The PDK used here is ASAP7 with modified .lib files: the timing, capacitance and power values were changed, while the .lef, .gds and wire RC files are unchanged. All results below are for the modified .lib, and differ from what the original PDK gives.

<file path="src/rtl/activation_stream.sv">
`default_nettype none
// ============================================================================
// Module      : activation_stream
// Description : Two-stage valid/ready pipeline applying a per-beat activation
//               (pass / ReLU / leaky ReLU / clipped ReLU) to N signed lanes.
// Revision    : 1.0 - initial release
// ============================================================================
module activation_stream #(
  parameter int WIDTH      = 16,
  parameter int N          = 4,
  parameter int LEAK_SHIFT = 3
) (
  input  logic                     clk,
  input  logic                     rst,
  input  logic                     in_valid,
  output logic                     in_ready,
  input  logic [1:0]               in_mode,
  input  logic [WIDTH-1:0]         in_clip,
  input  logic [N*WIDTH-1:0]       in_vec,
  output logic                     out_valid,
  input  logic                     out_ready,
  output logic [N*WIDTH-1:0]       out_vec,
  output logic [$clog2(N+1)-1:0]   out_zeros
);

  localparam int c_zero_w = $clog2(N+1);

  logic                    s1_valid_q, s1_valid_d;
  logic [N*WIDTH-1:0]      s1_vec_q,   s1_vec_d;
  logic [1:0]              s1_mode_q,  s1_mode_d;
  logic [WIDTH-1:0]        s1_clip_q,  s1_clip_d;
  logic                    s2_valid_q, s2_valid_d;
  logic [N*WIDTH-1:0]      s2_vec_q,   s2_vec_d;
  logic [c_zero_w-1:0]     s2_zeros_q, s2_zeros_d;

  logic                    w_s1_load;
  logic                    w_s2_load;
  logic signed [WIDTH-1:0] w_clip_pos;
  logic [N*WIDTH-1:0]      w_act_vec;
  logic [N-1:0]            w_lane_zero;
  logic [c_zero_w-1:0]     w_zero_cnt;

  // A negative clip bound collapses to 0, so clip mode then zeroes every lane.
  assign w_clip_pos = s1_clip_q[WIDTH-1] ? '0 : s1_clip_q;

  for (genvar i = 0; i < N; i++) begin : g_lane
    logic signed [WIDTH-1:0] w_x;
    logic signed [WIDTH-1:0] w_y;

    assign w_x = s1_vec_q[i*WIDTH +: WIDTH];

    always_comb begin
      w_y = w_x;
      case (s1_mode_q)
        2'd0:    w_y = w_x;
        2'd1:    w_y = w_x[WIDTH-1] ? '0 : w_x;
        2'd2:    w_y = w_x[WIDTH-1] ? (w_x >>> LEAK_SHIFT) : w_x;
        default: begin
          if (w_x[WIDTH-1])
            w_y = '0;
          else if (w_x > w_clip_pos)
            w_y = w_clip_pos;
          else
            w_y = w_x;
        end
      endcase
    end

    assign w_act_vec[i*WIDTH +: WIDTH] = w_y;
    assign w_lane_zero[i]              = (w_y == '0);
  end

  always_comb begin
    w_zero_cnt = '0;
    for (int i = 0; i < N; i++)
      w_zero_cnt = w_zero_cnt + c_zero_w'(w_lane_zero[i]);
  end

  always_comb begin
    w_s2_load  = !s2_valid_q || out_ready;
    w_s1_load  = !s1_valid_q || w_s2_load;

    s1_valid_d = s1_valid_q;
    s1_vec_d   = s1_vec_q;
    s1_mode_d  = s1_mode_q;
    s1_clip_d  = s1_clip_q;
    s2_valid_d = s2_valid_q;
    s2_vec_d   = s2_vec_q;
    s2_zeros_d = s2_zeros_q;

    // Payload registers only move with a real beat; bubbles leave them untouched.
    if (w_s1_load) begin
      s1_valid_d = in_valid;
      if (in_valid) begin
        s1_vec_d  = in_vec;
        s1_mode_d = in_mode;
        s1_clip_d = in_clip;
      end
    end

    if (w_s2_load) begin
      s2_valid_d = s1_valid_q;
      if (s1_valid_q) begin
        s2_vec_d   = w_act_vec;
        s2_zeros_d = w_zero_cnt;
      end
    end
  end

  always_ff @(posedge clk) begin
    if (rst) begin
      s1_valid_q <= 1'b0;
      s1_vec_q   <= '0;
      s1_mode_q  <= '0;
      s1_clip_q  <= '0;
      s2_valid_q <= 1'b0;
      s2_vec_q   <= '0;
      s2_zeros_q <= '0;
    end else begin
      s1_valid_q <= s1_valid_d;
      s1_vec_q   <= s1_vec_d;
      s1_mode_q  <= s1_mode_d;
      s1_clip_q  <= s1_clip_d;
      s2_valid_q <= s2_valid_d;
      s2_vec_q   <= s2_vec_d;
      s2_zeros_q <= s2_zeros_d;
    end
  end

  assign in_ready  = w_s1_load;
  assign out_valid = s2_valid_q;
  assign out_vec   = s2_vec_q;
  assign out_zeros = s2_zeros_q;

endmodule
`default_nettype wire

</file>
<file path="config.mk">
export PLATFORM = asap7
export DESIGN_NAME = activation_stream
export DESIGN_NICKNAME = d
export VERILOG_FILES = /design/src/rtl/activation_stream.sv
export SDC_FILE = /design/constraint.sdc
export NUM_CORES = 1
export LEC_CHECK = 0
export BUFFER_PORTS_ARGS = -buffer_cell BUFx2_ASAP7_75t_R
export CORE_MARGIN = 0.5
export CORE_UTILIZATION = 38
export CORNER = WC
export CTS_CLUSTER_SIZE = 10
export DETAILED_ROUTE_END_ITERATION = 10
export PLACE_DENSITY = 0.59
export SETUP_SLACK_MARGIN = 2.0
export SYNTH_ARGS = -nofsm -noshare
export SYNTH_HDL_FRONTEND = slang
export SYNTH_SLANG_ARGS = --single-unit
export TNS_END_PERCENT = 1
export WC_NLDM_LIB_FILES = /design/modified/asap7sc7p5t_AO_RVT_SS_nldm_211120.lib /design/modified/asap7sc7p5t_INVBUF_RVT_SS_nldm_220122.lib /design/modified/asap7sc7p5t_OA_RVT_SS_nldm_211120.lib /design/modified/asap7sc7p5t_SIMPLE_RVT_SS_nldm_211120.lib /design/modified/asap7sc7p5t_SEQ_RVT_SS_nldm_220123.lib
</file>
<file path="constraint.sdc">
# times in ps, capacitances in fF
create_clock -name clk -period 1310 [get_ports clk]
set_input_delay 262 -clock clk [delete_from_list [all_inputs] [get_ports clk]]
set_output_delay 262 -clock clk [all_outputs]
set_load 2 [all_outputs]
</file>
<file path="asap7_excerpts/config.mk">
# From asap7/config.mk (excerpt)
# The design's config.mk overrides what is set with ?=.
export DONT_USE_CELLS          = *x1p*_ASAP7* *xp*_ASAP7*
export DONT_USE_CELLS          += SDF* ICG*
export PLACE_DENSITY ?= 0.60
export MIN_ROUTING_LAYER       ?= M2
export MIN_CLK_ROUTING_LAYER   ?= M4
export MAX_ROUTING_LAYER       ?= M7
</file>
<file path="asap7_excerpts/tech.lef">
# From asap7/lef/asap7_tech_1x_201209.lef (excerpt)
LAYER M2
  TYPE ROUTING ;
  DIRECTION HORIZONTAL ;
  WIDTH 0.018 ;
  PITCH 0.045 0.036 ;
END M2
LAYER M3
  TYPE ROUTING ;
  DIRECTION VERTICAL ;
  PITCH 0.036 ;
  WIDTH 0.018 ;
END M3
LAYER M4
  TYPE ROUTING ;
  DIRECTION HORIZONTAL ;
  PITCH 0.048 ;
  WIDTH 0.024 ;
END M4
LAYER M5
  TYPE ROUTING ;
  DIRECTION VERTICAL ;
  PITCH 0.048 ;
  WIDTH 0.024 ;
END M5
LAYER M6
  TYPE ROUTING ;
  DIRECTION HORIZONTAL ;
  PITCH 0.064 ;
  WIDTH 0.032 ;
END M6
LAYER M7
  TYPE ROUTING ;
  DIRECTION VERTICAL ;
  PITCH 0.064 ;
  WIDTH 0.032 ;
  TYPE ROUTING ;
  DIRECTION VERTICAL ;
END M7
# From asap7/lef/asap7sc7p5t_28_R_1x_220121a.lef (excerpt)
SITE asap7sc7p5t
  CLASS CORE ;
  SIZE 0.054 BY 0.270 ;
END asap7sc7p5t
</file>
<file path="asap7_excerpts/setRC.tcl">
# From asap7/setRC.tcl (excerpt)
# kohm/um and fF/um, for estimates until the routed wires are extracted.
set_layer_rc -layer M2 -resistance 4.62311E-02 -capacitance 1.84542E-01
set_layer_rc -layer M3 -resistance 3.63251E-02 -capacitance 1.53955E-01
set_layer_rc -layer M4 -resistance 2.03083E-02 -capacitance 1.89434E-01
set_layer_rc -layer M5 -resistance 1.93005E-02 -capacitance 1.71593E-01
set_layer_rc -layer M6 -resistance 1.18619E-02 -capacitance 1.76146E-01
set_layer_rc -layer M7 -resistance 1.25311E-02 -capacitance 1.47030E-01
set_wire_rc -signal -resistance 3.23151E-02 -capacitance 1.73323E-01
set_wire_rc -clock -resistance 5.13971E-02 -capacitance 1.44549E-01
</file>
<file path="asap7_excerpts/modified/cells.lib">
/* Modified .lib (not the original ASAP7 values) */
/* An excerpt, not the whole library; the values are the modified ones that the flow read. It holds,
   for a selection of cell families, the type with the most instances after synthesis (run 1). It
   also covers part of the worst setup path after synthesis (run 1). Some of that path's arcs have
   their delay table, with only the index points near the path's slews and loads. The other tables
   are samples, cut to their first index points. Units and nominal conditions, the same in each
   file, are given once. Other cells, attributes and tables are omitted. */
/* /design/modified/asap7sc7p5t_AO_RVT_SS_nldm_211120.lib (modified) */
library (asap7sc7p5t_AO_RVT_SS_nldm_211120) {
  delay_model : table_lookup;
  capacitive_load_unit (1,ff);
  leakage_power_unit : "1pW";
  time_unit : "1ps";
  voltage_unit : "1V";
  nom_voltage : 0.63;
  lu_table_template (delay_template_7x7_x1) {
    variable_1 : input_net_transition;
    variable_2 : total_output_net_capacitance;
  }
  power_lut_template (power_template_7x7_x1) {
    variable_1 : input_transition_time;
    variable_2 : total_output_net_capacitance;
  }
  cell (AO21x1_ASAP7_75t_R) {
    area : 0.08748;
    leakage_power () {
      value : 2808.2;
    }
    pin (Y) {
      direction : output;
      function : "(A1 * A2) + (B)";
      internal_power () {
        related_pin : "B";
        when : "(!A1 * !A2)";
        rise_power (power_template_7x7_x1) {
          index_1 ("5, 10, 20");
          index_2 ("0.72, 1.44");
          values ( \
            "0.0619255, 0.063957", \
            "0.0601318, 0.0622418", \
            "0.0568337, 0.0587007" \
          );
        }
      }
    }
    pin (A1) {
      direction : input;
      capacitance : 0.591682;
    }
    pin (A2) {
      direction : input;
      capacitance : 0.60749;
    }
    pin (B) {
      direction : input;
      capacitance : 0.608512;
    }
  }
  cell (AO21x2_ASAP7_75t_R) {
    area : 0.10206;
    pin (Y) {
      direction : output;
      function : "(A1 * A2) + (B)";
      timing () {
        related_pin : "A1";
        timing_sense : positive_unate;
        timing_type : combinational;
        cell_fall (delay_template_7x7_x1) {
          index_1 ("20, 40");
          index_2 ("5.76, 11.52");
          values ( \
            "42.3814, 54.0647", \
            "47.2016, 59.0867" \
          );
        }
      }
    }
    pin (A1) {
      direction : input;
      capacitance : 0.592196;
    }
    pin (A2) {
      direction : input;
      capacitance : 0.609139;
    }
    pin (B) {
      direction : input;
      capacitance : 0.609831;
    }
  }
}
/* /design/modified/asap7sc7p5t_INVBUF_RVT_SS_nldm_220122.lib (modified) */
library (asap7sc7p5t_INVBUF_RVT_SS_nldm_211120) {
  lu_table_template (delay_template_7x7_x1) {
    variable_1 : input_net_transition;
    variable_2 : total_output_net_capacitance;
  }
  cell (BUFx2_ASAP7_75t_R) {
    area : 0.0729;
    leakage_power () {
      value : 1697.31;
    }
    pin (Y) {
      direction : output;
      function : "A";
    }
    pin (A) {
      direction : input;
      capacitance : 0.66858;
    }
  }
  cell (BUFx6f_ASAP7_75t_R) {
    area : 0.1458;
    pin (Y) {
      direction : output;
      function : "A";
      timing () {
        related_pin : "A";
        timing_sense : positive_unate;
        timing_type : combinational;
        cell_fall (delay_template_7x7_x1) {
          index_1 ("10, 20, 40, 80, 160");
          index_2 ("5.76, 11.52");
          values ( \
            "24.9195, 29.7773", \
            "28.0075, 32.9191", \
            "34.0137, 38.8996", \
            "43.0513, 48.2288", \
            "55.0138, 60.5511" \
          );
        }
      }
    }
    pin (A) {
      direction : input;
      capacitance : 1.4774;
    }
  }
  cell (INVx1_ASAP7_75t_R) {
    area : 0.04374;
    leakage_power () {
      value : 608.156;
    }
    pin (Y) {
      direction : output;
      function : "!A";
    }
    pin (A) {
      direction : input;
      capacitance : 0.792909;
    }
  }
  cell (INVx3_ASAP7_75t_R) {
    area : 0.0729;
    pin (Y) {
      direction : output;
      function : "!A";
      timing () {
        related_pin : "A";
        timing_sense : negative_unate;
        timing_type : combinational;
        cell_fall (delay_template_7x7_x1) {
          index_1 ("80, 160");
          index_2 ("2.88, 5.76");
          values ( \
            "38.1222, 52.2199", \
            "51.6644, 71.4103" \
          );
        }
      }
    }
    pin (A) {
      direction : input;
      capacitance : 2.24977;
    }
  }
}
/* /design/modified/asap7sc7p5t_OA_RVT_SS_nldm_211120.lib (modified) */
library (asap7sc7p5t_OA_RVT_SS_nldm_211120) {
  lu_table_template (delay_template_7x7_x1) {
    variable_1 : input_net_transition;
    variable_2 : total_output_net_capacitance;
  }
  power_lut_template (power_template_7x7_x1) {
    variable_1 : input_transition_time;
    variable_2 : total_output_net_capacitance;
  }
  cell (OA211x2_ASAP7_75t_R) {
    area : 0.11664;
    leakage_power () {
      value : 2850.79;
    }
    pin (Y) {
      direction : output;
      function : "(A1 * B * C) + (A2 * B * C)";
      internal_power () {
        related_pin : "C";
        when : "(!A1 * A2 * B)";
        rise_power (power_template_7x7_x1) {
          index_1 ("5, 10, 20");
          index_2 ("1.44, 2.88, 5.76");
          values ( \
            "0.102385, 0.105068, 0.108883", \
            "0.101903, 0.104594, 0.108445", \
            "0.101056, 0.10396, 0.107757" \
          );
        }
      }
    }
    pin (A1) {
      direction : input;
      capacitance : 0.529446;
    }
    pin (A2) {
      direction : input;
      capacitance : 0.563242;
    }
    pin (B) {
      direction : input;
      capacitance : 0.426982;
    }
    pin (C) {
      direction : input;
      capacitance : 0.438933;
    }
  }
  cell (OA21x2_ASAP7_75t_R) {
    area : 0.10206;
    pin (Y) {
      direction : output;
      function : "(A1 * B) + (A2 * B)";
      timing () {
        related_pin : "A1";
        timing_sense : positive_unate;
        timing_type : combinational;
        cell_fall (delay_template_7x7_x1) {
          index_1 ("10, 20");
          index_2 ("1.44, 2.88, 5.76");
          values ( \
            "51.502, 58.7515, 70.6501", \
            "54.6461, 61.9173, 73.8079" \
          );
        }
      }
    }
    pin (A1) {
      direction : input;
      capacitance : 0.600216;
    }
    pin (A2) {
      direction : input;
      capacitance : 0.635221;
    }
    pin (B) {
      direction : input;
      capacitance : 0.621981;
    }
  }
}
/* /design/modified/asap7sc7p5t_SIMPLE_RVT_SS_nldm_211120.lib (modified) */
library (asap7sc7p5t_SIMPLE_RVT_SS_nldm_211120) {
  lu_table_template (delay_template_7x7_x1) {
    variable_1 : input_net_transition;
    variable_2 : total_output_net_capacitance;
  }
  cell (AND2x2_ASAP7_75t_R) {
    area : 0.08748;
    leakage_power () {
      value : 2845.66;
    }
    pin (Y) {
      direction : output;
      function : "(A * B)";
    }
    pin (A) {
      direction : input;
      capacitance : 0.425121;
    }
    pin (B) {
      direction : input;
      capacitance : 0.465869;
    }
  }
  cell (AND3x1_ASAP7_75t_R) {
    area : 0.08748;
    pin (Y) {
      direction : output;
      function : "(A * B * C)";
      timing () {
        related_pin : "C";
        timing_sense : positive_unate;
        timing_type : combinational;
        cell_fall (delay_template_7x7_x1) {
          index_1 ("10, 20");
          index_2 ("0.72, 1.44");
          values ( \
            "23.6763, 27.7051", \
            "27.2822, 31.3051" \
          );
        }
      }
    }
    pin (A) {
      direction : input;
      capacitance : 0.521235;
    }
    pin (B) {
      direction : input;
      capacitance : 0.485576;
    }
    pin (C) {
      direction : input;
      capacitance : 0.484826;
    }
  }
  cell (FAx1_ASAP7_75t_R) {
    area : 0.20412;
    pin (CON) {
      direction : output;
      function : "(!A * !B) + (!A * !CI) + (!B * !CI)";
    }
    pin (SN) {
      direction : output;
      function : "(A * B * !CI) + (A * !B * CI) + (!A * B * CI) + (!A * !B * !CI)";
      timing () {
        related_pin : "A";
        timing_sense : non_unate;
        timing_type : combinational;
        cell_fall (delay_template_7x7_x1) {
          index_1 ("20, 40, 80, 160");
          index_2 ("0.72, 1.44");
          values ( \
            "68.9757, 93.465", \
            "74.6616, 99.2844", \
            "84.713, 110.019", \
            "100.129, 128.077" \
          );
        }
      }
    }
    pin (A) {
      direction : input;
      capacitance : 1.79912;
    }
    pin (B) {
      direction : input;
      capacitance : 1.96855;
    }
    pin (CI) {
      direction : input;
      capacitance : 1.49383;
    }
  }
  cell (MAJx2_ASAP7_75t_R) {
    area : 0.13122;
    leakage_power () {
      value : 3201.87;
    }
    pin (Y) {
      direction : output;
      function : "(A * B) + (A * C) + (B * C)";
    }
    pin (A) {
      direction : input;
      capacitance : 0.594792;
    }
    pin (B) {
      direction : input;
      capacitance : 1.11947;
    }
    pin (C) {
      direction : input;
      capacitance : 0.944404;
    }
  }
  cell (NAND2x1_ASAP7_75t_R) {
    area : 0.08748;
    leakage_power () {
      value : 1519.65;
    }
    pin (Y) {
      direction : output;
      function : "(!A) + (!B)";
      timing () {
        related_pin : "A";
        timing_sense : negative_unate;
        timing_type : combinational;
        cell_rise (delay_template_7x7_x1) {
          index_1 ("5, 10");
          index_2 ("0.72, 1.44");
          values ( \
            "12.5298, 16.5029", \
            "13.9062, 17.9133" \
          );
        }
      }
    }
    pin (A) {
      direction : input;
      capacitance : 1.09138;
    }
    pin (B) {
      direction : input;
      capacitance : 1.09084;
    }
  }
  cell (NOR2x1_ASAP7_75t_R) {
    area : 0.08748;
    leakage_power () {
      value : 2164.05;
    }
    pin (Y) {
      direction : output;
      function : "(!A * !B)";
    }
    pin (A) {
      direction : input;
      capacitance : 1.15645;
    }
    pin (B) {
      direction : input;
      capacitance : 1.17545;
    }
  }
  cell (NOR3x1_ASAP7_75t_R) {
    area : 0.16038;
    pin (Y) {
      direction : output;
      function : "(!A * !B * !C)";
      timing () {
        related_pin : "C";
        timing_sense : negative_unate;
        timing_type : combinational;
        cell_rise (delay_template_7x7_x1) {
          index_1 ("20, 40, 80, 160");
          index_2 ("1.44, 2.88");
          values ( \
            "36.7052, 49.5009", \
            "42.2673, 55.3958", \
            "49.014, 63.9867", \
            "55.8736, 73.8957" \
          );
        }
      }
    }
    pin (A) {
      direction : input;
      capacitance : 1.52108;
    }
    pin (B) {
      direction : input;
      capacitance : 1.47446;
    }
    pin (C) {
      direction : input;
      capacitance : 1.41896;
    }
  }
  cell (OR2x2_ASAP7_75t_R) {
    area : 0.08748;
    pin (Y) {
      direction : output;
      function : "(A) + (B)";
      timing () {
        related_pin : "B";
        timing_sense : positive_unate;
        timing_type : combinational;
        cell_fall (delay_template_7x7_x1) {
          index_1 ("20, 40");
          index_2 ("1.44, 2.88");
          values ( \
            "52.7611, 59.8797", \
            "61.2492, 68.3116" \
          );
        }
      }
    }
    pin (A) {
      direction : input;
      capacitance : 0.629135;
    }
    pin (B) {
      direction : input;
      capacitance : 0.647472;
    }
  }
  cell (OR3x1_ASAP7_75t_R) {
    area : 0.08748;
    leakage_power () {
      value : 1285.86;
    }
    pin (Y) {
      direction : output;
      function : "(A) + (B) + (C)";
    }
    pin (A) {
      direction : input;
      capacitance : 0.730408;
    }
    pin (B) {
      direction : input;
      capacitance : 0.679501;
    }
    pin (C) {
      direction : input;
      capacitance : 0.680194;
    }
  }
  cell (XNOR2x2_ASAP7_75t_R) {
    area : 0.16038;
    leakage_power () {
      value : 5805.53;
    }
    pin (Y) {
      direction : output;
      function : "(A * B) + (!A * !B)";
      timing () {
        related_pin : "A";
        timing_sense : positive_unate;
        timing_type : combinational;
        when : "B";
        cell_rise (delay_template_7x7_x1) {
          index_1 ("5, 10");
          index_2 ("1.44, 2.88");
          values ( \
            "24.8139, 29.3934", \
            "25.8437, 30.4248" \
          );
        }
      }
    }
    pin (A) {
      direction : input;
      capacitance : 1.05556;
    }
    pin (B) {
      direction : input;
      capacitance : 1.00479;
    }
  }
}
/* /design/modified/asap7sc7p5t_SEQ_RVT_SS_nldm_220123.lib (modified) */
library (asap7sc7p5t_SEQ_RVT_SS_nldm_220123) {
  lu_table_template (delay_template_7x7) {
    variable_1 : input_net_transition;
    variable_2 : total_output_net_capacitance;
  }
  power_lut_template (passive_power_template_7x1) {
    variable_1 : input_transition_time;
  }
  cell (DFFHQNx1_ASAP7_75t_R) {
    area : 0.2916;
    leakage_power () {
      value : 2707.49;
    }
    pin (QN) {
      direction : output;
      function : "IQN";
      timing () {
        related_pin : "CLK";
        timing_sense : non_unate;
        timing_type : rising_edge;
        cell_rise (delay_template_7x7) {
          index_1 ("5, 10");
          index_2 ("2.88, 5.76");
          values ( \
            "109.528, 135.494", \
            "111.751, 137.713" \
          );
        }
      }
    }
    pin (CLK) {
      direction : input;
      capacitance : 0.482369;
      internal_power () {
        when : "(!D * !QN)";
        fall_power (passive_power_template_7x1) {
          index_1 ("5, 10, 20");
          values ( \
            "0.34299, 0.341391, 0.338278" \
          );
        }
      }
    }
    pin (D) {
      direction : input;
      capacitance : 0.566704;
    }
    ff (IQN,IQNN) {
      clocked_on : "CLK";
      next_state : "!D";
    }
  }
}
</file>
Results with the modified .lib:
-- Use of the excerpt's cells after synthesis (run 1)
- cells by type (cell ; number ; area of all instances (µm²)):
    OA211x2 ; 158 ; 18.429
    DFFHQNx1 ; 151 ; 44.032
    INVx1 ; 145 ; 6.342
    AO21x1 ; 138 ; 12.072
    NAND2x1 ; 114 ; 9.973
    BUFx2 ; 99 ; 7.217
    OR3x1 ; 93 ; 8.136
    AND2x2 ; 52 ; 4.549
    AND3x1 ; 50 ; 4.374
    OA21x2 ; 42 ; 4.287
    NOR2x1 ; 14 ; 1.225
    MAJx2 ; 12 ; 1.575
    XNOR2x2 ; 11 ; 1.764
    OR2x2 ; 11 ; 0.962
    NOR3x1 ; 6 ; 0.962
    BUFx6f ; 4 ; 0.583
    FAx1 ; 1 ; 0.204
    AO21x2 ; 1 ; 0.102
    INVx3 ; 1 ; 0.073
    other types (29) ; 225 ; 31.697
    total ; 1328 ; 158.558

-- Cell delays on the worst setup path before layout (run 1)
OpenSTA, ideal clock, no wires.
- path type: register to register
- clock arrival at the launching flip-flop: 0.0 ps
- arc by arc (cell ; arc ; edge in and out ; input transition (ps) ; output load (fF) ; cell delay (ps)):
    DFFHQNx1 ; CLK -> QN ; rise -> rise ; 0.0 ; 4.76 ; 124.2
    INVx3 ; A -> Y ; rise -> fall ; 103.1 ; 5.68 ; 57.3
    BUFx6f ; A -> Y ; fall -> fall ; 61.9 ; 6.82 ; 39.9
    OA21x2 ; A1 -> Y ; fall -> fall ; 17.9 ; 0.54 ; 49.4
    OA22x2 ; B1 -> Y ; fall -> fall ; 18.4 ; 1.26 ; 57.9
    OA211x2 ; A1 -> Y ; fall -> fall ; 26.3 ; 0.59 ; 68.6
    OA22x2 ; B2 -> Y ; fall -> fall ; 27.6 ; 0.68 ; 59.3
    OR3x1 ; C -> Y ; fall -> fall ; 22.6 ; 0.58 ; 62.2
    AO21x2 ; A1 -> Y ; fall -> fall ; 23.8 ; 5.90 ; 43.6
    OR2x2 ; B -> Y ; fall -> fall ; 30.9 ; 1.48 ; 57.6
    BUFx6f ; A -> Y ; fall -> fall ; 25.2 ; 5.77 ; 29.6
    AND3x1 ; C -> Y ; fall -> fall ; 15.0 ; 0.68 ; 25.2
    OR3x1 ; B -> Y ; fall -> fall ; 13.3 ; 1.16 ; 64.7
    OR5x1 ; E -> Y ; fall -> fall ; 32.3 ; 1.42 ; 112.2
    NOR3x1 ; C -> Y ; fall -> rise ; 46.2 ; 1.80 ; 46.7
    FAx1 ; A -> SN ; rise -> fall ; 59.3 ; 0.79 ; 82.0
    INVx1 ; A -> Y ; fall -> rise ; 51.6 ; 1.49 ; 43.3
    AND5x2 ; A -> Y ; rise -> rise ; 51.2 ; 3.06 ; 62.6
    AND5x1 ; E -> Y ; rise -> rise ; 36.7 ; 0.67 ; 63.5
    OR3x2 ; B -> Y ; rise -> rise ; 26.5 ; 0.57 ; 36.9
- arrival time: 1186.7 ps
- required time: 1274.9 ps
- setup slack: 88.2 ps

Results with the modified .lib:
==> summary.txt, run 1 <==
Clocking
  • CTS H-Tree Depth: 4
  • Post-CTS Hold Fix Bufs: 0
  • Root Buffer: BUFx4
  • CTS tree: built
  • Clock Latency Late Sink: 135 ps
  • Clk buf depth: 2
  • Post-CTS Setup Inserts: 0
  • Num CTS Buffers: 17
  • CTS sink count: 151
  • Post-CTS resize count: 0
  • Worst-path clk slew: 22 ps

Floorplan
  • Num rows: 75
  • Starting Density: 0.3846
  • Core Region: 412.3 um2
  • Die area: 459.1 um2
  • Die height: 21.43 um
  • Io pins: 155
  • Die width: 21.43 um

Synth
  • Synth warn: 1
  • Syn Nets: 1415
  • Mean area per synthesized cell: 0.1194 um2
  • Ys flop type: DFFHQNx1
  • Post-synth design cell area: 158.6 um2
  • Register area share after synthesis: 0.2777
  • Cells after Synth: 1328
  • Yosys cell types: 48
  • Fraction of registers with async set/reset: 0
  • FF+latch count, synth: 151

Pwr
  • Net Sw Frac: 0.3900
  • Clock power frac: 0.313
  • Power per standard cell area: 1725 nW/um2
  • Sw Pwr: 0.1181 mW
  • Internal power: 0.1824 mW
  • Worst VDD drop: 0.6765 mV
  • Register share of total power: 0.331
  • Logic pwr share: 0.356
  • Leak pwr: 2398 nW

Cells and area
  • Area delta synth->final: 10.77%
  • Fillers: 2132
  • ANT cells: 0
  • Utilization after layout: 0.4260
  • Total area of sequential cells: 44.06 um2
  • Nets@finish: 1542
  • Fraction of layout cells with a size suffix above 1: 0.4090
  • Multi-input gate area: 99.49 um2
  • Most frequent cells in the layout: BUFx2, OA211x2, DFFHQNx1
  • Non-filler cells, final: 1617
  • Commonest non-fill, non-tap cell in the layout: BUFx2
  • Design Area, Final: 175.6 um2

Critical path
  • Setup CP Type: flip-flop to flip-flop
  • Most used cell, CP: OR3x1
  • Crit path max fanout: 73
  • Element type at the critical path start: flip-flop
  • Reg-to-Reg End: out_zeros[1]
  • Crit-path cells: BUFx10 > AND2x2 > XNOR2x2 > OA211x2 > OA22x2 > OR3x1 > AO21x2 > OR2x2 > AND3x1 > OR3x1 > OR5x1 > NOR3x1 > FAx1 > INVx1 > AND5x2 > AND5x1 > OR3x2
  • End of the critical path: out_zeros[1]
  • R2R depth: 17
  • FF-to-FF Start: s1_clip_q[15]
  • FF-to-FF setup slack: 43 ps
  • CP max stage delay: 158 ps
  • CP endpoint kind: flip-flop
  • Worst Path Required: 1415 ps
  • Worst Path Arrival: 1371 ps
  • Crit path from: s1_clip_q[15]
  • CP max stage cell: DFFHQNx3

Timing
  • Slew HR: 0.1249
  • Period utilisation layout: 0.9671
  • RSZ-0062 raised after global routing: no
  • Setup_tns: 0 ps
  • Fmax: 0.7894 GHz
  • Hold Vio Cnt, Final: 0
  • Clk_skew: 19.13 ps
  • Worst Max-Slew Pin Slew: 280.0 ps
  • # setup viols final: 0
  • Fin crit period: 1267 ps
  • Final Slew Violations: 0

GRT
  • First-pass GRT wire length: 6988 um
  • Total global routing overflow: 0
  • GRT M3 Usage: 0.2290
  • Vias in the first global route: 11650
  • Total global routing track utilization: 0.1251
  • Largest net degree at the start of global routing: 79
  • GR Layer Usage M4: 0.03650
  • Busiest grt layer: M2
  • GR Util M2: 0.3204

Routing
  • Via/cell ratio: 8.432
  • Post-route ant nets: 0
  • Residual DRC count: 0
  • Total number of vias: 13640
  • DRT Pass-1 Iters: 4
  • Iter 0 DRT Violations: 416
  • Total routed wirelength: 4823 um
  • Avg WL per Cell: 2.983 um

Placement
  • Placed Area: 170.9 um2
  • DP HPWL: 3667 um
  • Routability congestion estimate: 0.6187
  • Buffers on Ports: 154
  • Placed cell count: 1586

Run
  • Max_cap viols: 0

Min path
  • HP Class: flip-flop to flip-flop

Outcome
  • Status: complete, no violations
worst min-delay path by stage:
stage | start | cells past startpoint | slack (ps) | to
after global routing | out_vec[52] | 1 | 103 | out_vec[52]
after CTS | out_vec[52] | 1 | 100 | out_vec[52]
final | out_vec[52] | 1 | 99 | out_vec[52]
after global placement | out_vec[52] | 1 | 99 | out_vec[52]
after detailed placement | out_vec[52] | 1 | 100 | out_vec[52]
after floorplan | out_vec[48] | 1 | 95 | out_vec[48]
synth_stat cells, types with 5 or more instances:
master    instances  area share
AND2x2           52       0.029
AND3x1           50       0.028
AND4x1           17       0.011
AO211x2           5      0.0074
AO21x1          138       0.076
AO221x1          14       0.013
AO22x1           10      0.0083
AO32x1            6      0.0044
AOI211x1         25       0.028
AOI21x1          20       0.015
AOI22x1           5      0.0046
BUFx2            99       0.046
BUFx3             6      0.0033
DFFHQNx1        151        0.28
INVx1           145       0.040
MAJx2            12      0.0099
NAND2x1         114       0.063
NAND3x1           5      0.0051
NOR2x1           14      0.0077
NOR3x1            6      0.0061
OA211x2         158        0.12
OA21x2           42       0.027
OA22x2           31       0.029
OAI21x1           5      0.0037
OAI22x1          30       0.028
OR2x2            11      0.0061
OR3x1            93       0.051
OR4x1            11      0.0071
OR5x1             5      0.0037
XNOR2x2          11       0.011
XOR2x2            8      0.0081
power by group through the flow:
stage / clock (mW) / sequential (mW) / combinational [mW]
3_3_place_gp: 0 / 0.103 / 0.106
6_report: 0.0947 / 0.100 / 0.108
5_1_grt: 0.0996 / 0.101 / 0.112
2_1_floorplan: 0 / 0.0987 / 0.0893
4_1_cts: 0.0960 / 0.100 / 0.107
3_5_place_dp: 0 / 0.103 / 0.107
logic make-up after synthesis:
family,count (synthesis),synth area share
compound gates,498,0.3699
xor+xnor,19,0.01922
fa+ha+maj,13,0.01122
buf+inv,258,0.09480
flops,151,0.2777
simple gates,389,0.2271
through the flow:
| stage | setup WS (ps) | hold WS, ps | power, mW |
|---|---|---|---|
| finish | 43.15 | 99.20 | 0.3029 |
| CTS | 45.13 | 100.2 | 0.3030 |
| global route | 23.34 | 102.5 | 0.3127 |
| global placement | 38.93 | 99.33 | 0.2088 |
| detailed placement | 46.07 | 99.70 | 0.2091 |
| floorplan | 88.22 | 95.31 | 0.1881 |
critical path: cells and delay by family (launching register included):
kind | cells | cell delay [ps]
buffers and inverters | 2 | 117
XOR/XNOR | 1 | 37
adder cells (fa/ha/maj) | 1 | 99
flip-flops | 1 | 158
AND/OR/NAND/NOR | 10 | 651
AO/OA/AOI/OAI | 3 | 172
metal layers:
metal / part of all wire / wire [um]
M4: 0.10 / 504
M5: 0.025 / 120
M2: 0.42 / 2046
M3: 0.44 / 2145
M7: 0.0010 / 5
M6: 0 / 0
cell type report:
type / instances / area share
clock buffer: 24 / 0.02424
inverter: 147 / 0.03719
multi-input combinational: 919 / 0.5665
tap: 150 / 0.02490
timing repair buffer: 219 / 0.09339
sequential: 151 / 0.2509
clock inverter: 7 / 0.002906
state kept, by name, summed over array words and instances (netlist names):
signal,count
s1_mode_q,2
out_vec,64
s1_vec_q,64
out_valid,1
s1_clip_q,16
s1_valid_q,1
out_zeros,3
Power figures use the tool's default switching activity.
==> inputs of run 2 (changes only) <==
--- a/config.mk
+++ b/config.mk
@@ -6,12 +6,14 @@
 export NUM_CORES = 1
 export LEC_CHECK = 0
 export BUFFER_PORTS_ARGS = -buffer_cell BUFx2_ASAP7_75t_R
+export CELL_PAD_IN_SITES_DETAIL_PLACEMENT = 1
+export CELL_PAD_IN_SITES_GLOBAL_PLACEMENT = 1
 export CORE_MARGIN = 0.5
 export CORE_UTILIZATION = 38
 export CORNER = WC
 export CTS_CLUSTER_SIZE = 10
 export DETAILED_ROUTE_END_ITERATION = 10
-export PLACE_DENSITY = 0.59
+export PLACE_DENSITY = 0.71
 export SETUP_SLACK_MARGIN = 2.0
 export SYNTH_ARGS = -nofsm -noshare
 export SYNTH_HDL_FRONTEND = slang
Results with the modified .lib:
==> run 2 against run 1 <==
Effect of this change: sequential share of layout area is 0.25 points lower; routed wire length grew 3.9%; utilization grew 0.43 points; maximum frequency grew 0.68%; sequential power hardly changed; die area unchanged; clock skew down 10 ps; first-iteration DRC count up 13%; hold slack improved by 0.25 ps; register-to-register slack gained 9 ps; setup slack better by 8.5 ps; critical path type unchanged; largest cell class unchanged.
==> summary.txt, run 2 (same netlist as run 1, synthesis figures left out) <==
Clocking
  • Root Buffer: BUFx4
  • Num CTS Buffers: 17 (unchanged)
  • Clk buf depth: 2 (unchanged)
  • Post-CTS Hold Fix Bufs: 0 (unchanged)
  • Worst-path clk slew: 23 ps (about the same)
  • CTS sink count: 151 (unchanged)
  • Clock Latency Late Sink: 126 ps (-9 ps)
  • Post-CTS resize count: 0 (unchanged)
  • CTS H-Tree Depth: 4 (unchanged)
  • CTS tree: built
  • Post-CTS Setup Inserts: 0 (unchanged)

Floorplan
  • Core Region: 412.3 um2 (unchanged)
  • Num rows: 75 (unchanged)
  • Starting Density: 0.3846 (unchanged)
  • Die height: 21.43 um (unchanged)
  • Die width: 21.43 um (unchanged)
  • Io pins: 155 (unchanged)
  • Die area: 459.1 um2 (unchanged)

Routing
  • DRT Pass-1 Iters: 6 (+2)
  • M4 routed WL: 508 um (+0.79%)
  • Total number of vias: 13830 (+1.4%)
  • Avg WL per Cell: 3.084 um (+3.4%)
  • Residual DRC count: 0 (unchanged)
  • Wire length on M2: 2114 um (+3.3%)
  • Detail Route M3 WL: 2280 um (+6.3%)
  • Iter 0 DRT Violations: 468 (+13%)
  • Post-route ant nets: 0 (unchanged)
  • Via/cell ratio: 8.515 (+0.98%)
  • Total routed wirelength: 5009 um (+3.9%)

Cells and area
  • Utilization after layout: 0.4304 (+0.004350)
  • Commonest non-fill, non-tap cell in the layout: BUFx2
  • Nets@finish: 1548 (+0.39%)
  • Fillers: 2676 (+26%)
  • ANT cells: 0 (unchanged)
  • Fraction of layout cells with a size suffix above 1: 0.4118 (+0.002807)
  • Most frequent cells in the layout: BUFx2, OA211x2, DFFHQNx1
  • Non-filler cells, final: 1624 (+0.43%)
  • Area delta synth->final: 11.90%

GRT
  • First-pass GRT wire length: 7235 um (+3.5%)
  • Largest net degree at the start of global routing: 78 (-1.3%)
  • Total global routing track utilization: 0.1299 (+0.004777)
  • Vias in the first global route: 12170 (+4.5%)
  • Total global routing overflow: 0 (unchanged)

Timing
  • Setup_tns: 0 ps (unchanged)
  • Clk_skew: 8.781 ps (-10.35 ps)
  • Hold Vio Cnt, Final: 0 (unchanged)
  • Fmax: 0.7947 GHz (+0.68%)
  • Period utilisation layout: 0.9606 (-0.006504)
  • Fin crit period: 1258 ps (-8.521 ps)
  • Worst hold margin: 99.45 ps (+0.2462 ps)
  • RSZ-0062 raised after global routing: no
  • Final Slew Violations: 0 (unchanged)
  • Slew HR: 0.1612 (+0.03630)
  • Worst Max-Slew Pin Slew: 268.4 ps (-11.62 ps)
  • # setup viols final: 0 (unchanged)

Placement
  • Placed cell count: 1590 (+0.25%)
  • Routability congestion estimate: 0.6374 (+3.0%)
  • DP HPWL: 3833 um (+4.5%)
  • Buffers on Ports: 154 (unchanged)

Critical path
  • Worst Path Required: 1411 ps (-4 ps)
  • Element type at the critical path start: flip-flop
  • CP endpoint kind: flip-flop
  • Worst Path Arrival: 1359 ps (-12 ps)
  • Setup CP Type: flip-flop to flip-flop
  • Crit path max fanout: 11 (-85%)

Min path
  • HP Class: flip-flop to flip-flop

Pwr
  • Power per standard cell area: 1824 nW/um2 (+5.8%)
  • Leak pwr: 2433 nW (+1.5%)
  • Worst VDD drop: 0.7474 mV (+10%)

Run
  • Max_cap viols: 0 (unchanged)

Outcome
  • Status: complete, no violations
==> run 2: cell types whose count changed in the layout (fill, tap and decap cells not counted), sizes merged <==
cell,change
BUF,+6
INV,+1
==> run 2: metrics by stage <==
stage	power, mW	setup WS [ps]	area, um2
after floorplan	0.1881	88.22	158.6
after global placement	0.2092	52.29	171.2
after detailed placement	0.2103	40.79	171.2
after CTS	0.3235	39.02	177.2
after global routing	0.3334	30.26	177.4
final	0.3237	51.67	177.4
==> run 2: layout make-up <==
type | instances | area [um2] | share of cell area
clock inverters | 8 | 0.6707 | 0.003780
inverters | 147 | 6.532 | 0.03681
flip-flops and latches | 151 | 44.06 | 0.2483
clock buffers | 24 | 5.322 | 0.02999
well taps | 150 | 4.374 | 0.02465
repair buffers | 225 | 16.97 | 0.09565
multi-input cells | 919 | 99.49 | 0.5608
==> run 2: metal layers <==
layer  GRT usage  part of all wire  up-vias
M7             0                 0        -
M6             0                 0        0
M5       0.02468             0.021        2
M4       0.03803              0.10      133
M3        0.2434              0.46      971
M2        0.3292              0.42     7650
M1             -                 -     5072
==> run 2: final timing paths <==
check | slack, ps | end | cells after the start | from
worst max-delay path | 52 | out_zeros[1] | 19 | s1_clip_q[15]
worst min-delay path | 99 | out_vec[52] | 1 | out_vec[52]
worst max register to register | 52 | out_zeros[1] | 19 | s1_clip_q[15]
worst min register to register | 99 | out_vec[52] | 1 | out_vec[52]
==> run 2: report_power, final <==
part	internal, mW	switching (mW)	total [mW]
combinational	0.0454	0.0620	0.109
sequential	0.0887	0.0110	0.100
clock	0.0632	0.0509	0.114
total	0.197	0.124	0.324
==> run 2: worst max-delay path, cell delays in order, from the launching register on <==
cell      delay, ps
DFFHQNx3        143
BUFx3            44
BUFx6f           27
AO21x1           25
OA211x2          73
OA211x2          82
OA22x2           60
OR3x1            64
AO21x2           45
NOR2x2           65
BUFx2            53
OR3x1            48
NAND3x1          19
OR5x1           108
NOR3x1           68
FAx1             95
INVx1            48
AND5x2           60
AND5x1           63
OR3x2            39
==> inputs of run 3 (changes only) <==
--- a/config.mk
+++ b/config.mk
@@ -5,7 +5,6 @@
 export SDC_FILE = /design/constraint.sdc
 export NUM_CORES = 1
 export LEC_CHECK = 0
-export BUFFER_PORTS_ARGS = -buffer_cell BUFx2_ASAP7_75t_R
 export CELL_PAD_IN_SITES_DETAIL_PLACEMENT = 1
 export CELL_PAD_IN_SITES_GLOBAL_PLACEMENT = 1
 export CORE_MARGIN = 0.5
@@ -13,7 +12,8 @@
 export CORNER = WC
 export CTS_CLUSTER_SIZE = 10
 export DETAILED_ROUTE_END_ITERATION = 10
-export PLACE_DENSITY = 0.71
+export DONT_BUFFER_PORTS = 1
+export PLACE_DENSITY = 0.67
 export SETUP_SLACK_MARGIN = 2.0
 export SYNTH_ARGS = -nofsm -noshare
 export SYNTH_HDL_FRONTEND = slang
Results with the modified .lib:
==> run 3 against run 2 <==
Effect of this change: clock skew up 0.75 ps; global-route usage rose by 0.20 points; critical endpoint unchanged; largest power group unchanged; maximum frequency down 1.6%; clock-buffer cell count stayed put; sequential share of layout area grew 1.7 points; register-to-register slack lost 20 ps; sequential power about the same; cell count down 9.5%; utilization is 2.8 points lower; setup slack worse by 20 ps; combinational power is 6% lower.
==> summary.txt, run 3 (same netlist as run 1, synthesis figures left out) <==
Pwr
  • Leak pwr: 2250 nW (-7.5%)
  • Internal power: 0.1917 mW (-2.9%)
  • Net Sw Frac: 0.3829 (about the same)
  • Logic pwr share: 0.324 (-0.014)
  • Register share of total power: 0.318 (+0.009)
  • Total power: 0.3142 mW (-2.9%)
  • Clock power frac: 0.358 (+0.005)
  • Sw Pwr: 0.1203 mW (-2.9%)
  • Power per standard cell area: 1894 nW/um2 (+3.8%)
  • Worst VDD drop: 0.9113 mV (+22%)

Floorplan
  • Die area: 459.1 um2 (unchanged)
  • Die width: 21.43 um (unchanged)
  • Die height: 21.43 um (unchanged)
  • Core Region: 412.3 um2 (unchanged)
  • Io pins: 155 (unchanged)
  • Starting Density: 0.3846 (unchanged)
  • Num rows: 75 (unchanged)

Clocking
  • Num CTS Buffers: 17 (unchanged)
  • CTS tree: built
  • Clock Latency Late Sink: 126 ps (about the same)
  • Root Buffer: BUFx4
  • CTS H-Tree Depth: 4 (unchanged)
  • CTS sink count: 151 (unchanged)
  • Clk buf depth: 2 (unchanged)
  • Post-CTS Hold Fix Bufs: 0 (unchanged)
  • Worst-path clk slew: 22 ps (about the same)

Placement
  • DP HPWL: 3826 um (-0.19%)
  • Post-Place Worst Slack: 41.43 ps (+0.6437 ps)
  • Placed cell count: 1434 (-9.8%)
  • Buffers on Ports: 0 (-100%)
  • Routability congestion estimate: 0.6346 (-0.44%)

Critical path
  • Setup CP Type: flip-flop to flip-flop
  • Worst Path Required: 1410 ps (about the same)
  • R2R depth: 17 (-2)
  • Crit path max fanout: 13 (+2)
  • Element type at the critical path start: flip-flop
  • CP endpoint kind: flip-flop
  • Worst Path Arrival: 1379 ps (+20 ps)

GRT
  • Vias in the first global route: 11640 (-4.3%)
  • Total global routing track utilization: 0.1319 (+0.001981)
  • Total global routing overflow: 0 (unchanged)
  • Largest net degree at the start of global routing: 85 (+9.0%)
  • First-pass GRT wire length: 7308 um (+1.0%)

Outcome
  • Status: complete, no violations

Timing
  • Final Slew Violations: 0 (unchanged)
  • Period utilisation layout: 0.9762 (+0.01562)
  • Final setup margin: 31.21 ps (-20.46 ps)
  • Fin crit period: 1279 ps (+20.46 ps)
  • Clk_skew: 9.526 ps (+0.7451 ps)
  • Fmax: 0.7820 GHz (-1.6%)
  • Slew HR: 0.07323 (-0.08800)
  • # setup viols final: 0 (unchanged)
  • RSZ-0062 raised after global routing: no
  • Worst Max-Slew Pin Slew: 296.6 ps (+28.16 ps)
  • Hold Vio Cnt, Final: 0 (unchanged)
  • Setup_tns: 0 ps (unchanged)

Cells and area
  • Commonest non-fill, non-tap cell in the layout: OA211x2
  • Fraction of layout cells with a size suffix above 1: 0.3427 (-0.06912)
  • Fillers: 2542 (-5.0%)
  • Total area of sequential cells: 44.06 um2 (unchanged)
  • ANT cells: 0 (unchanged)
  • Utilization after layout: 0.4023 (-0.02805)
  • Non-filler cells, final: 1469 (-9.5%)
  • Nets@finish: 1393 (-10%)
  • Multi-input gate area: 99.49 um2 (unchanged)
  • Area delta synth->final: 4.607%
  • Most frequent cells in the layout: OA211x2, DFFHQNx1, INVx1

Routing
  • Avg WL per Cell: 3.450 um (+12%)
  • Iter 0 DRT Violations: 361 (-23%)
  • M4 routed WL: 589 um (+16%)
  • Total routed wirelength: 5068 um (+1.2%)
  • Detail Route M3 WL: 2230 um (-2.2%)
  • Total number of vias: 13210 (-4.5%)
  • DRT Pass-1 Iters: 6 (unchanged)
  • Top layer in use: M5
  • Post-route ant nets: 0 (unchanged)
  • Wire length on M2: 2102 um (-0.57%)
  • Via/cell ratio: 8.993 (+5.6%)
  • Residual DRC count: 0 (unchanged)

Min path
  • HP Class: flip-flop to flip-flop
  • Worst Hold Path Cells: 1 (unchanged)

Run
  • Max_cap viols: 0 (unchanged)
run 3: cell count changes in the layout (fill, tap and decap cells not counted), sizes merged:
| cell | previous run | this run |
|---|---|---|
| BUF | 249 | 94 |
run 3: path summary, 6_finish.rpt:
kind	start	endpoint	slack, ps
worst min-delay path	out_vec[46]	out_vec[46]	98
worst min register to register	out_vec[46]	out_vec[46]	98
worst max-delay path	s1_clip_q[12]	out_zeros[1]	31
worst max register to register	s1_clip_q[12]	out_zeros[1]	31
run 3: cell type report:
cell class / count / area share
Inverter: 147 / 0.03938
Sequential cell: 151 / 0.2656
Tap cell: 150 / 0.02637
Clock buffer: 24 / 0.03147
Multi-Input combinational cell: 919 / 0.5999
Clock inverter: 8 / 0.004044
Timing Repair Buffer: 70 / 0.03323
run 3: metrics by stage:
stage / instance area, um2 / hold slack (ps)
after global routing: 165.9 / 102.0
after CTS: 165.6 / 98.44
final: 165.9 / 97.69
after global placement: 159.8 / 97.56
after detailed placement: 159.8 / 97.95
after floorplan: 158.6 / 95.31
run 3: repair_timing:
item	in CTS	in global routing
setup buffers	0	3
endpoints found under the setup margin	0	2
resized for setup	0	0
run 3: critical path, cell delays in order (launching register included):
cell      delay (ps)
DFFHQNx1         128
INVx1            107
AND2x2            81
MAJx2             59
MAJx2             40
MAJx2             44
AND5x1            62
AO21x2            42
NOR2x2            68
AND3x1            49
OR3x1             73
OR5x1            113
NOR3x1            71
FAx1              99
INVx1             49
AND5x2            60
AND5x1            63
OR3x2             38
run 3: per-layer routing:
layer	global-route usage	vias to the layer above
M3	0.2389	935
M4	0.04892	131
M2	0.3289	7383
M7	0	-
M1	-	4762
M5	0.03102	0
M6	0	0
run 3: power groups by stage:
stage | Sequential [mW] | Combinational (mW) | Clock (mW)
6_report | 0.100 | 0.102 | 0.113
5_1_grt | 0.100 | 0.106 | 0.118
3_3_place_gp | 0.102 | 0.0992 | 0
3_5_place_dp | 0.102 | 0.0999 | 0
2_1_floorplan | 0.0987 | 0.0893 | 0
4_1_cts | 0.0998 | 0.100 | 0.114
